**src/rtl/fpu_exp_sub_arbiter.sv**
```systemverilog
// fpu_exp_sub_arbiter
// Shares one exponent subtractor (x + ~y + 1) among NUM_REQ FPU add/sub
// requesters. A round-robin grant picks one request in IDLE and latches its
// operands. The block then returns |A - B| and a swap flag (A < B) to the
// mantissa-alignment stage.
//
// Ports
//   i_clk        clock, rising edge
//   i_rst_n      asynchronous active-low reset
//   i_req_valid  per-requester request valid
//   i_exp_a/b    packed exponents, requester k at [k*SIZE_EXP +: SIZE_EXP]
//   o_req_ready  one-hot grant (IDLE only)
//   o_rsp_valid  response valid (RESP state)
//   o_rsp_id     owner of the response
//   o_rsp_diff   |A - B|
//   o_rsp_swap   1 when A < B
//   i_rsp_ready  consumer ready
//   o_busy       high in every state except IDLE
module fpu_exp_sub_arbiter #(
   parameter  int NUM_REQ  = 4,
   parameter  int SIZE_EXP = 8,
   localparam int ID_W     = $clog2(NUM_REQ)
) (
   input  logic                         i_clk,
   input  logic                         i_rst_n,
   input  logic [NUM_REQ-1:0]           i_req_valid,
   input  logic [NUM_REQ*SIZE_EXP-1:0]  i_exp_a,
   input  logic [NUM_REQ*SIZE_EXP-1:0]  i_exp_b,
   output logic [NUM_REQ-1:0]           o_req_ready,
   output logic                         o_rsp_valid,
   output logic [ID_W-1:0]              o_rsp_id,
   output logic [SIZE_EXP-1:0]          o_rsp_diff,
   output logic                         o_rsp_swap,
   input  logic                         i_rsp_ready,
   output logic                         o_busy
);

   typedef enum logic [1:0] {
      IDLE  = 2'd0,
      PASS1 = 2'd1,
      PASS2 = 2'd2,
      RESP  = 2'd3
   } state_t;

   state_t              state, state_next;
   logic [ID_W-1:0]     rr_ptr;
   logic [SIZE_EXP-1:0] a_reg, b_reg;
   logic [ID_W-1:0]     id_reg;
   logic [SIZE_EXP-1:0] sum_reg;
   logic                carry_reg;
   // PASS1 spans two cycles: the first registers the subtractor result,
   // the second acts on the registered carry.
   logic                pass1_eval;
   logic [SIZE_EXP-1:0] diff_reg;
   logic                swap_reg;

   // ---------------- round-robin grant ----------------
   logic [NUM_REQ-1:0]  grant;
   logic [ID_W-1:0]     grant_id;
   logic                grant_found;
   logic [ID_W-1:0]     scan_idx;

   always_comb begin
      grant       = '0;
      grant_id    = '0;
      grant_found = 1'b0;
      scan_idx    = '0;
      for (int i = 0; i < NUM_REQ; i++) begin
         scan_idx = ID_W'((int'(rr_ptr) + i) % NUM_REQ);
         if (!grant_found && i_req_valid[scan_idx]) begin
            grant[scan_idx] = 1'b1;
            grant_id        = scan_idx;
            grant_found     = 1'b1;
         end
      end
   end

   wire accept = (state == IDLE) && grant_found;

   // ---------------- the single shared subtractor ----------------
   // Operands are reversed only in PASS2; the carry-out is the sole
   // ordering test (carry = 1 means x >= y).
   logic [SIZE_EXP-1:0] sub_x, sub_y;
   logic [SIZE_EXP:0]   sub_sum;

   assign sub_x   = (state == PASS2) ? b_reg : a_reg;
   assign sub_y   = (state == PASS2) ? a_reg : b_reg;
   assign sub_sum = {1'b0, sub_x} + {1'b0, ~sub_y} + (SIZE_EXP+1)'(1);

   // ---------------- state register ----------------
   always_ff @(posedge i_clk or negedge i_rst_n) begin
      if (!i_rst_n) begin
         state <= IDLE;
      end else begin
         state <= state_next;
      end
   end

   // ---------------- datapath registers ----------------
   always_ff @(posedge i_clk or negedge i_rst_n) begin
      if (!i_rst_n) begin
         rr_ptr     <= '0;
         a_reg      <= '0;
         b_reg      <= '0;
         id_reg     <= '0;
         sum_reg    <= '0;
         carry_reg  <= 1'b0;
         pass1_eval <= 1'b0;
         diff_reg   <= '0;
         swap_reg   <= 1'b0;
      end else begin
         case (state)
            IDLE: begin
               if (accept) begin
                  a_reg      <= i_exp_a[int'(grant_id)*SIZE_EXP +: SIZE_EXP];
                  b_reg      <= i_exp_b[int'(grant_id)*SIZE_EXP +: SIZE_EXP];
                  id_reg     <= grant_id;
                  rr_ptr     <= (grant_id == ID_W'(NUM_REQ-1)) ? '0 : grant_id + 1'b1;
                  pass1_eval <= 1'b0;
               end
            end
            PASS1: begin
               if (!pass1_eval) begin
                  sum_reg    <= sub_sum[SIZE_EXP-1:0];
                  carry_reg  <= sub_sum[SIZE_EXP];
                  pass1_eval <= 1'b1;
               end else if (carry_reg) begin
                  diff_reg <= sum_reg;
                  swap_reg <= 1'b0;
               end
            end
            PASS2: begin
               diff_reg <= sub_sum[SIZE_EXP-1:0];
               swap_reg <= 1'b1;
            end
            default: ;  // RESP: everything held for backpressure
         endcase
      end
   end

   // ---------------- next-state logic ----------------
   always_comb begin
      state_next = state;
      case (state)
         IDLE:  if (accept) state_next = PASS1;
         PASS1: if (pass1_eval) state_next = carry_reg ? RESP : PASS2;
         PASS2: state_next = RESP;
         RESP:  if (i_rsp_ready) state_next = IDLE;
         default: state_next = IDLE;
      endcase
   end

   // ---------------- outputs ----------------
   always_comb begin
      o_req_ready = '0;
      o_rsp_valid = 1'b0;
      o_busy      = 1'b1;
      case (state)
         IDLE: begin
            o_busy      = 1'b0;
            // Gated by reset so no grant is visible while reset is held.
            o_req_ready = i_rst_n ? grant : '0;
         end
         RESP:    o_rsp_valid = 1'b1;
         default: ;
      endcase
   end

   assign o_rsp_id   = id_reg;
   assign o_rsp_diff = diff_reg;
   assign o_rsp_swap = swap_reg;

endmodule

```
**config.mk**
```make
export PLATFORM = ihp-sg13g2
export DESIGN_NAME = fpu_exp_sub_arbiter
export DESIGN_NICKNAME = d
export VERILOG_FILES = /design/src/rtl/fpu_exp_sub_arbiter.sv
export SDC_FILE = /design/constraint.sdc
export NUM_CORES = 1
export LEC_CHECK = 0
export ABC_AREA = 1
export BUFFER_PORTS_ARGS = -buffer_cell sg13g2_buf_2
export CORE_MARGIN = 24
export CORE_UTILIZATION = 30
export DETAILED_ROUTE_END_ITERATION = 10
export MAX_ROUTING_LAYER = Metal4
export RECOVER_POWER = 25
export SLEW_MARGIN = 20
export SYNTH_ARGS = -nofsm -noshare
export SYNTH_HDL_FRONTEND = slang
export SYNTH_SLANG_ARGS = --single-unit
```
**constraint.sdc**
```tcl
create_clock -name i_clk -period 2.93 [get_ports i_clk]
set_input_delay 0.1465 -clock i_clk [delete_from_list [all_inputs] [get_ports i_clk]]
set_output_delay 0.1465 -clock i_clk [all_outputs]
set_load 0.005 [all_outputs]
```
==> summary.txt, run 1 <==
STA
  • Final Hold Fails: 0
  • Slew margin rel.: around nine tenths
  • Final worst path period need: between 1.5 and 2 ns
  • Pins Over Slew Limit: 0
  • Sum of negative setup slack: 0 ns
  • Skew final: 0.00454 ns
  • Tcrit/Tclk final: 67.4%
  • Final setup viols: 0
  • Max-fanout violation count: 0
  • RSZ-0062 raised after global routing: false
  • Worst slew pin tran: around 0.3 ns
  • Max Fclk: slightly above 0.5 GHz

Setup path
  • CP Launch Type: flip-flop
  • Worst flop-to-flop path startpoint: rr_ptr[0]$_DFFE_PN0P_
  • Setup crit end kind: flip-flop
  • Arrival time of the worst setup path: approximately 2.1 ns
  • CP max FO: 8
  • CP peak stage delay: about 0.27 ns
  • Worst Setup Path Type: reg -> reg
  • Worst path cell trace: buf_1 > nand2_1 > o21ai_1 > nand2_1 > nand2_1 > inv_1 > nand2_1 > nand3_1 > nand2_2 > buf_1 > buf_1 > buf_1 > nand2b_1 > nand3_1 > nand3_1
  • Worst EP required: 3.03 ns
  • Slowest CP cell: dfrbpq_1
  • Crit path launch: rr_ptr[0]$_DFFE_PN0P_

Routing
  • Max Used Layer: Metal4
  • DRC: 0
  • Vias post-DR: about 2800
  • Initial detailed-routing violation count: 170
  • Routed wire length per instance: 22.8 um
  • Wire length on Metal4: around 200 um
  • Metal3 WL: 5.68 mm
  • Routed Antenna Nets: 0
  • Routed Metal2 length: just under 6 mm
  • Routed WL: 11.8 mm
  • DR pass1 iterations: 4
  • Vias/cell: roughly 5.4

Die
  • Die W: about 180 um
  • # rows: 34
  • Core area: between 15000 and 20000 sq um
  • Chip height: 181 um
  • Die ar.: around 33000 sq um
  • Starting density of the core: 31.0%
  • # Taps: 0
  • IO Count: 88

Hold path
  • Hold Startpoint: i_exp_a[21]
  • Hold Crit Class: in -> reg

Clock tree
  • Num CTS Buffers: 9
  • Clock slew at the register clock pins of the worst setup and hold paths: 0.04 ns
  • Setup Buffers After CTS: 0
  • CTS tree: built
  • H-Tree Level Count: 3
  • CTS Buffer Depth: 2
  • Clock latency on the worst-skew pair: between 0.2 and 0.25 ns
  • # hold bufs at CTS: 0
  • CTS Root Cell: buf_4
  • CTS Sinks: just over 40
  • Post-cts resize count: 0

Synth
  • Mapped cell area: around 5300 sq um
  • Gate Count Post-Synth: ~400
  • Post-synthesis sequential area ratio: around two fifths
  • Top post-synthesis cells by area: dfrbpq_1, nand2_1, o21ai_1
  • Post-synthesis cell type count: 30
  • Post-synthesis register bit count: 41
  • Top-area cell type share of the netlist area: 38.1%
  • Synth warn: 1
  • Avg Cell Area, Syn: ~13 sq um
  • Syn nets: approximately 470
  • Synth area leader: dfrbpq_1

Final layout
  • Share of layout cells above drive strength 1: 23.6%
  • Layout area overhead: 17.1%
  • Fin nets: ~580
  • Antenna cells: 0

Placed design
  • Buffers on Ports: slightly below 90
  • GP Congestion: around 0.70
  • DP HPWL: around 10 mm

Run
  • Max Cap Violations: 0

GRT
  • Vias in the first global route: 3054
  • GRT Util Overall: under 10%
  • First-pass GRT wire length: about 19 mm
  • Antenna violations before repair: 0
  • Global route overflow: 0
  • Largest net degree at the start of global routing: 9

Run status
  • Outcome: completed
[cells in the final DEF, fill, tap and decap left out, drive strengths merged]
cell type / netlist / layout
buf: 14 / 123
nand2: 72 / 72
inv: 53 / 60
o21ai: 43 / 43
nand3: 41 / 41
dfrbpq: 41 / 41
a21oi: 37 / 37
nand2b: 33 / 33
nor2: 30 / 30
xnor2: 7 / 7
a21o: 7 / 7
or2: 6 / 6
a22oi: 5 / 5
xor2: 5 / 5
nor3: 3 / 3
nor2b: 2 / 2
a221oi: 1 / 1
and2: 1 / 1
[worst max-delay path, delay by kind of cell (launching register included)]
family                 cells  cell delay (ns)
flip-flops                 1             0.27
buffers and inverters      5             0.68
AO/OA/AOI/OAI              1             0.09
AND/OR/NAND/NOR            9             0.80
[cell families (layout without fill, tap and decap cells)]
kind of cell / Yosys count / after routing / share of synthesized area (%)
AO/OA/AOI/OAI: 93 / 93 / 17.8
XOR/XNOR: 12 / 12 / 3.30
buffers and inverters: 67 / 183 / 10.9
flip-flops: 41 / 41 / 38.1
AND/OR/NAND/NOR: 188 / 188 / 29.9
[synthesized netlist by cell type (all sizes together)]
| cell | number |
|---|---|
| xnor2 | 7 |
| nor2b | 2 |
| a21oi | 37 |
| xor2 | 5 |
| a22oi | 5 |
| nor3 | 3 |
| a21o | 7 |
| a221oi | 1 |
| nor2 | 30 |
| nand2 | 72 |
| or2 | 6 |
| nand3 | 41 |
| dfrbpq | 41 |
| buf | 14 |
| o21ai | 43 |
| nand2b | 33 |
| and2 | 1 |
| inv | 53 |
[layout make-up]
cell class	count	area [sq um]
clock buffers	9	131
clock inverters	7	38.1
fillers	1165	10900
inverters	53	334
multi-input cells	293	2690
flip-flops and latches	41	2010
repair buffers	114	973
[metrics by stage]
| stage | util, % | setup slack, ns | cell area [sq um] | instances | hold slack [ns] |
|---|---|---|---|---|---|
| final | 36.3 | 0.956 | 6170 | 517 | 0.132 |
| after global routing | 36.3 | 0.691 | 6170 | 517 | 0.113 |
| after CTS | 36.3 | 0.970 | 6190 | 517 | 0.122 |
| after detailed placement | 35.3 | 0.990 | 6020 | 501 | 0.282 |
| after global placement | 35.3 | 1.05 | 6020 | 501 | 0.279 |
| after floorplan | - | 1.51 | 5270 | 401 | 0.244 |
[worst paths after layout]
check / endpoint / slack, ns / cells after the start
max: b_reg[5]$_DFFE_PN0P_ / 0.96 / 15
min: a_reg[5]$_DFFE_PN0P_ / 0.13 / 3
min in group asynchronous: sum_reg[1]$_DFFE_PN0P_ / 0.39 / 2
max reg2reg: b_reg[5]$_DFFE_PN0P_ / 0.96 / 15
min reg2reg: o_rsp_diff[0]$_DFFE_PN0P_ / 0.29 / 2
max in group asynchronous: a_reg[1]$_DFFE_PN0P_ / 2.00 / 4
[per-layer routing]
metal | vias up | global-route usage [%]
Metal1 | 1554 | -
Metal2 | 1210 | 11.6
Metal3 | 37 | 8.48
Metal4 | 0 | 0
Metal5 | - | -
Power of run 1 is not shown: default switching activity piles up to over one toggle a cycle in this logic, so the estimate is an artifact.
==> run 2: changes to the inputs <==
Settings changed: ABC_AREA 1 to 0.
Clock period 2.93 ns to 1.6 ns, I/O delays scaled along.
==> run 2 against run 1 <==
Worst hold slack got worse by 0.027 ns. Register-to-register slack worse by 0.74 ns. Largest cell class unchanged. Critical path depth is 8 lower. Core utilization increased by 1.1 points. Wire length fell by 8.1%. Synthesized cell count shrank 30%.
==> summary.txt, run 2 <==
Synth
  • Gate Count Post-Synth: 280 (-30%)
  • Synth warn: 1 (unchanged)
  • Syn nets: 351 (-26%)
  • Synth area leader: dfrbpq_1
  • Avg Cell Area, Syn: 17.7 sq um (+35%)
  • Top-area cell type share of the netlist area: 40.4% (+2.3 points)
  • Post-synthesis sequential area ratio: 40.4% (+2.3 points)
  • Mapped cell area: 4970 sq um (-5.8%)
  • Synth top cells by count: dfrbpq_1, a21oi_1, mux2_1
  • Cell with the most instances after synthesis: dfrbpq_1
  • Top post-synthesis cells by area: dfrbpq_1, mux4_1, mux2_1
  • Post-synthesis cell type count: 35 (+17%)
  • Post-synthesis register bit count: 41 (unchanged)
  • Top_reg_cell synth: dfrbpq_1

Setup path
  • Crit path launch: rr_ptr[1]$_DFFE_PN0P_
  • CP Launch Type: flip-flop
  • Setup crit end kind: output pin
  • Worst flop-to-flop path startpoint: state[0]$_DFFE_PN0P_
  • Worst EP required: 1.52 ns (-1.51 ns)
  • Worst path cell trace: a21oi_1 > nand2b_1 > a21oi_1 > or2_1 > buf_2 > nor3_1 > buf_2
  • Arrival time of the worst setup path: 1.30 ns (-0.78 ns)
  • Reg-to-Reg End: o_rsp_diff[4]$_DFFE_PN0P_
  • Slowest CP cell: dfrbpq_1
  • FF-to-FF path depth: 9 (-6)
  • CP max FO: 7 (-1)
  • CP peak stage delay: 0.24 ns (-0.03 ns)
  • R2r setup slk: 0.22 ns (-0.74 ns)
  • Worst Setup Path Type: reg -> out

Clock tree
  • H-Tree Level Count: 3 (unchanged)
  • Setup Buffers After CTS: 0 (unchanged)
  • CTS tree: built
  • Num CTS Buffers: 9 (unchanged)
  • Clock slew at the register clock pins of the worst setup and hold paths: 0.05 ns (about the same)
  • CTS Buffer Depth: 2 (unchanged)
  • CTS Root Cell: buf_4
  • Clock latency on the worst-skew pair: 0.23 ns (about the same)
  • CTS Sinks: 41 (unchanged)

Routing
  • Vias post-DR: 2322 (-17%)
  • Routed Metal2 length: 5.54 mm (-6.4%)
  • Initial detailed-routing violation count: 103 (-39%)
  • Wire length on Metal4: 113 um (-44%)
  • Vias/cell: 5.82 (+7.4%)
  • DRC: 0 (unchanged)
  • Metal3 WL: 5.20 mm (-8.5%)
  • Routed wire length per instance: 27.2 um (+19%)
  • Max Used Layer: Metal4
  • Routed Antenna Nets: 0 (unchanged)
  • DR pass1 iterations: 4 (unchanged)
  • Routed WL: 10.9 mm (-8.1%)

Final layout
  • Most frequent cells in the layout: buf_2, dfrbpq_1, buf_1
  • Commonest non-fill, non-tap cell in the layout: buf_2
  • Share of layout cells above drive strength 1: 27.8% (+4.2 points)
  • Layout area overhead: 20.8%
  • Antenna cells: 0 (unchanged)
  • Fin nets: 465 (-20%)
  • Fillers: 1040 (-11%)

Die
  • Die W: 177 um (-2.2%)
  • Chip height: 177 um (-2.2%)
  • IO Count: 88 (unchanged)
  • # rows: 33 (-2.9%)
  • # Taps: 0 (unchanged)
  • Core area: 16000 sq um (-5.8%)
  • Die ar.: 31200 sq um (-4.3%)
  • Starting density of the core: 30.9% (about the same)

STA
  • Final setup viols: 0 (unchanged)
  • Sum of negative setup slack: 0 ns (unchanged)
  • Final Hold Fails: 0 (unchanged)
  • RSZ-0062 raised after global routing: false
  • Tcrit/Tclk final: just under 90%
  • Setup slack after layout: 0.216 ns (-0.739 ns)
  • Pins Over Slew Limit: 0 (unchanged)
  • Skew final: 0.00569 ns (+0.00115 ns)
  • Slew margin rel.: 91.2% (+3.0 points)
  • Max Fclk: slightly above 0.7 GHz
  • Final worst path period need: between 1 and 1.5 ns
  • Max-fanout violation count: 0 (unchanged)
  • Worst slew pin tran: 0.222 ns (-0.0762 ns)

GRT
  • Largest net degree at the start of global routing: 9 (unchanged)
  • First-pass GRT wire length: 16.7 mm (-11%)
  • Global route overflow: 0 (unchanged)
  • Antenna violations before repair: 0 (unchanged)
  • GRT Util Overall: 6.66% (-0.18 points)
  • Vias in the first global route: 2567 (-16%)

Placed design
  • GP Congestion: 0.737 (+4.7%)
  • Buffers on Ports: 87 (unchanged)
  • DP HPWL: 9.14 mm (-8.9%)
  • Setup WS pre-CTS: 0.234 ns (-0.756 ns)

Power
  • PwrDens: roughly 900 nW/um^2
  • Worst VDD drop: approximately 7 mV
  • Final Total Pwr: approximately 5.3 mW
  • Leak: 657 nW

Hold path
  • Hold path depth: 3 (unchanged)
  • Hold Crit Class: in -> reg
  • Hold Startpoint: i_req_valid[2]
  • WHS Endpoint: rr_ptr[1]$_DFFE_PN0P_

Run
  • Max Cap Violations: 0 (unchanged)

Run status
  • Outcome: completed
run 2: cell count changes in the layout (fill, tap and decap cells not counted), sizes merged, moves of 8 or more:
cell	change
nand2b	-21
nor3	+8
mux2	+25
a21oi	-11
o21ai	-21
mux4	+16
nand3	-33
nand2	-53
nor2b	+17
inv	-42
run 2: final cells by class:
type	count	area (sq um)	area share, %
clock buffers	9	131	2.18
multi-input cells	213	2700	45.1
clock inverters	7	38.1	0.635
repair buffers	118	1060	17.6
flip-flops and latches	41	2010	33.5
inverters	11	61.7	1.03
run 2: how the worst max path moves through the flow:
stage	to	slack [ns]	cells after the start
5_1_grt	sum_reg[7]$_DFFE_PN0P_	0.08	8
3_5_place_dp	sum_reg[7]$_DFFE_PN0P_	0.23	8
3_3_place_gp	o_rsp_diff[4]$_DFFE_PN0P_	0.27	9
2_1_floorplan	o_rsp_diff[7]$_DFFE_PN0P_	0.33	9
6_report	o_req_ready[3]	0.22	7
4_1_cts	o_req_ready[3]	0.20	7
run 2: worst max-delay path: cells and delay by family (launching register included):
family	cells	cell delay, ns
AOI/OAI and AO/OA	2	0.15
and+or+nand+nor	3	0.42
buffers and inverters	2	0.26
DFF	1	0.24
run 2: metal layers:
metal,up-vias,GRT usage (%)
Metal1,1274,-
Metal4,0,0
Metal5,-,-
Metal2,1036,11.4
Metal3,12,8.12
run 2: cells by family (layout without fill, tap and decap cells):
logic type                after synthesis  in the layout  share of synthesized area [%]
xor gates and xnor gates               11             11                           3.22
and+or+nand+nor                       106            106                           19.1
AOI/OAI and AO/OA                      55             55                           10.6
muxes                                  41             41                           21.4
buffers and inverters                  26            145                           5.12
DFF                                    41             41                           40.4
run 2: power breakdown:
group | switching (mW) | total [mW] | internal, mW
sequential | 0.255 | 2.36 | 2.11
combinational | 1.14 | 2.50 | 1.36
clock | 0.247 | 0.467 | 0.220
run 2: stage by stage:
step / cell area, sq um / utilization (%) / instances / hold WS [ns]
5_1_grt: 6000 / 37.4 / 399 / 0.0940
4_1_cts: 6000 / 37.4 / 399 / 0.0905
3_5_place_dp: 5820 / 36.3 / 382 / 0.233
2_1_floorplan: 4970 / - / 280 / 0.159
3_3_place_gp: 5820 / 36.3 / 382 / 0.248
6_report: 6000 / 37.4 / 399 / 0.105
run 2: what timing repair did:
| action | CTS | global route |
|---|---|---|
| resized for setup | 0 | 0 |
| hold buffers | 1 | 0 |
| hold endpoints to repair | 2 | 0 |
Power figures use the tool's default switching activity.
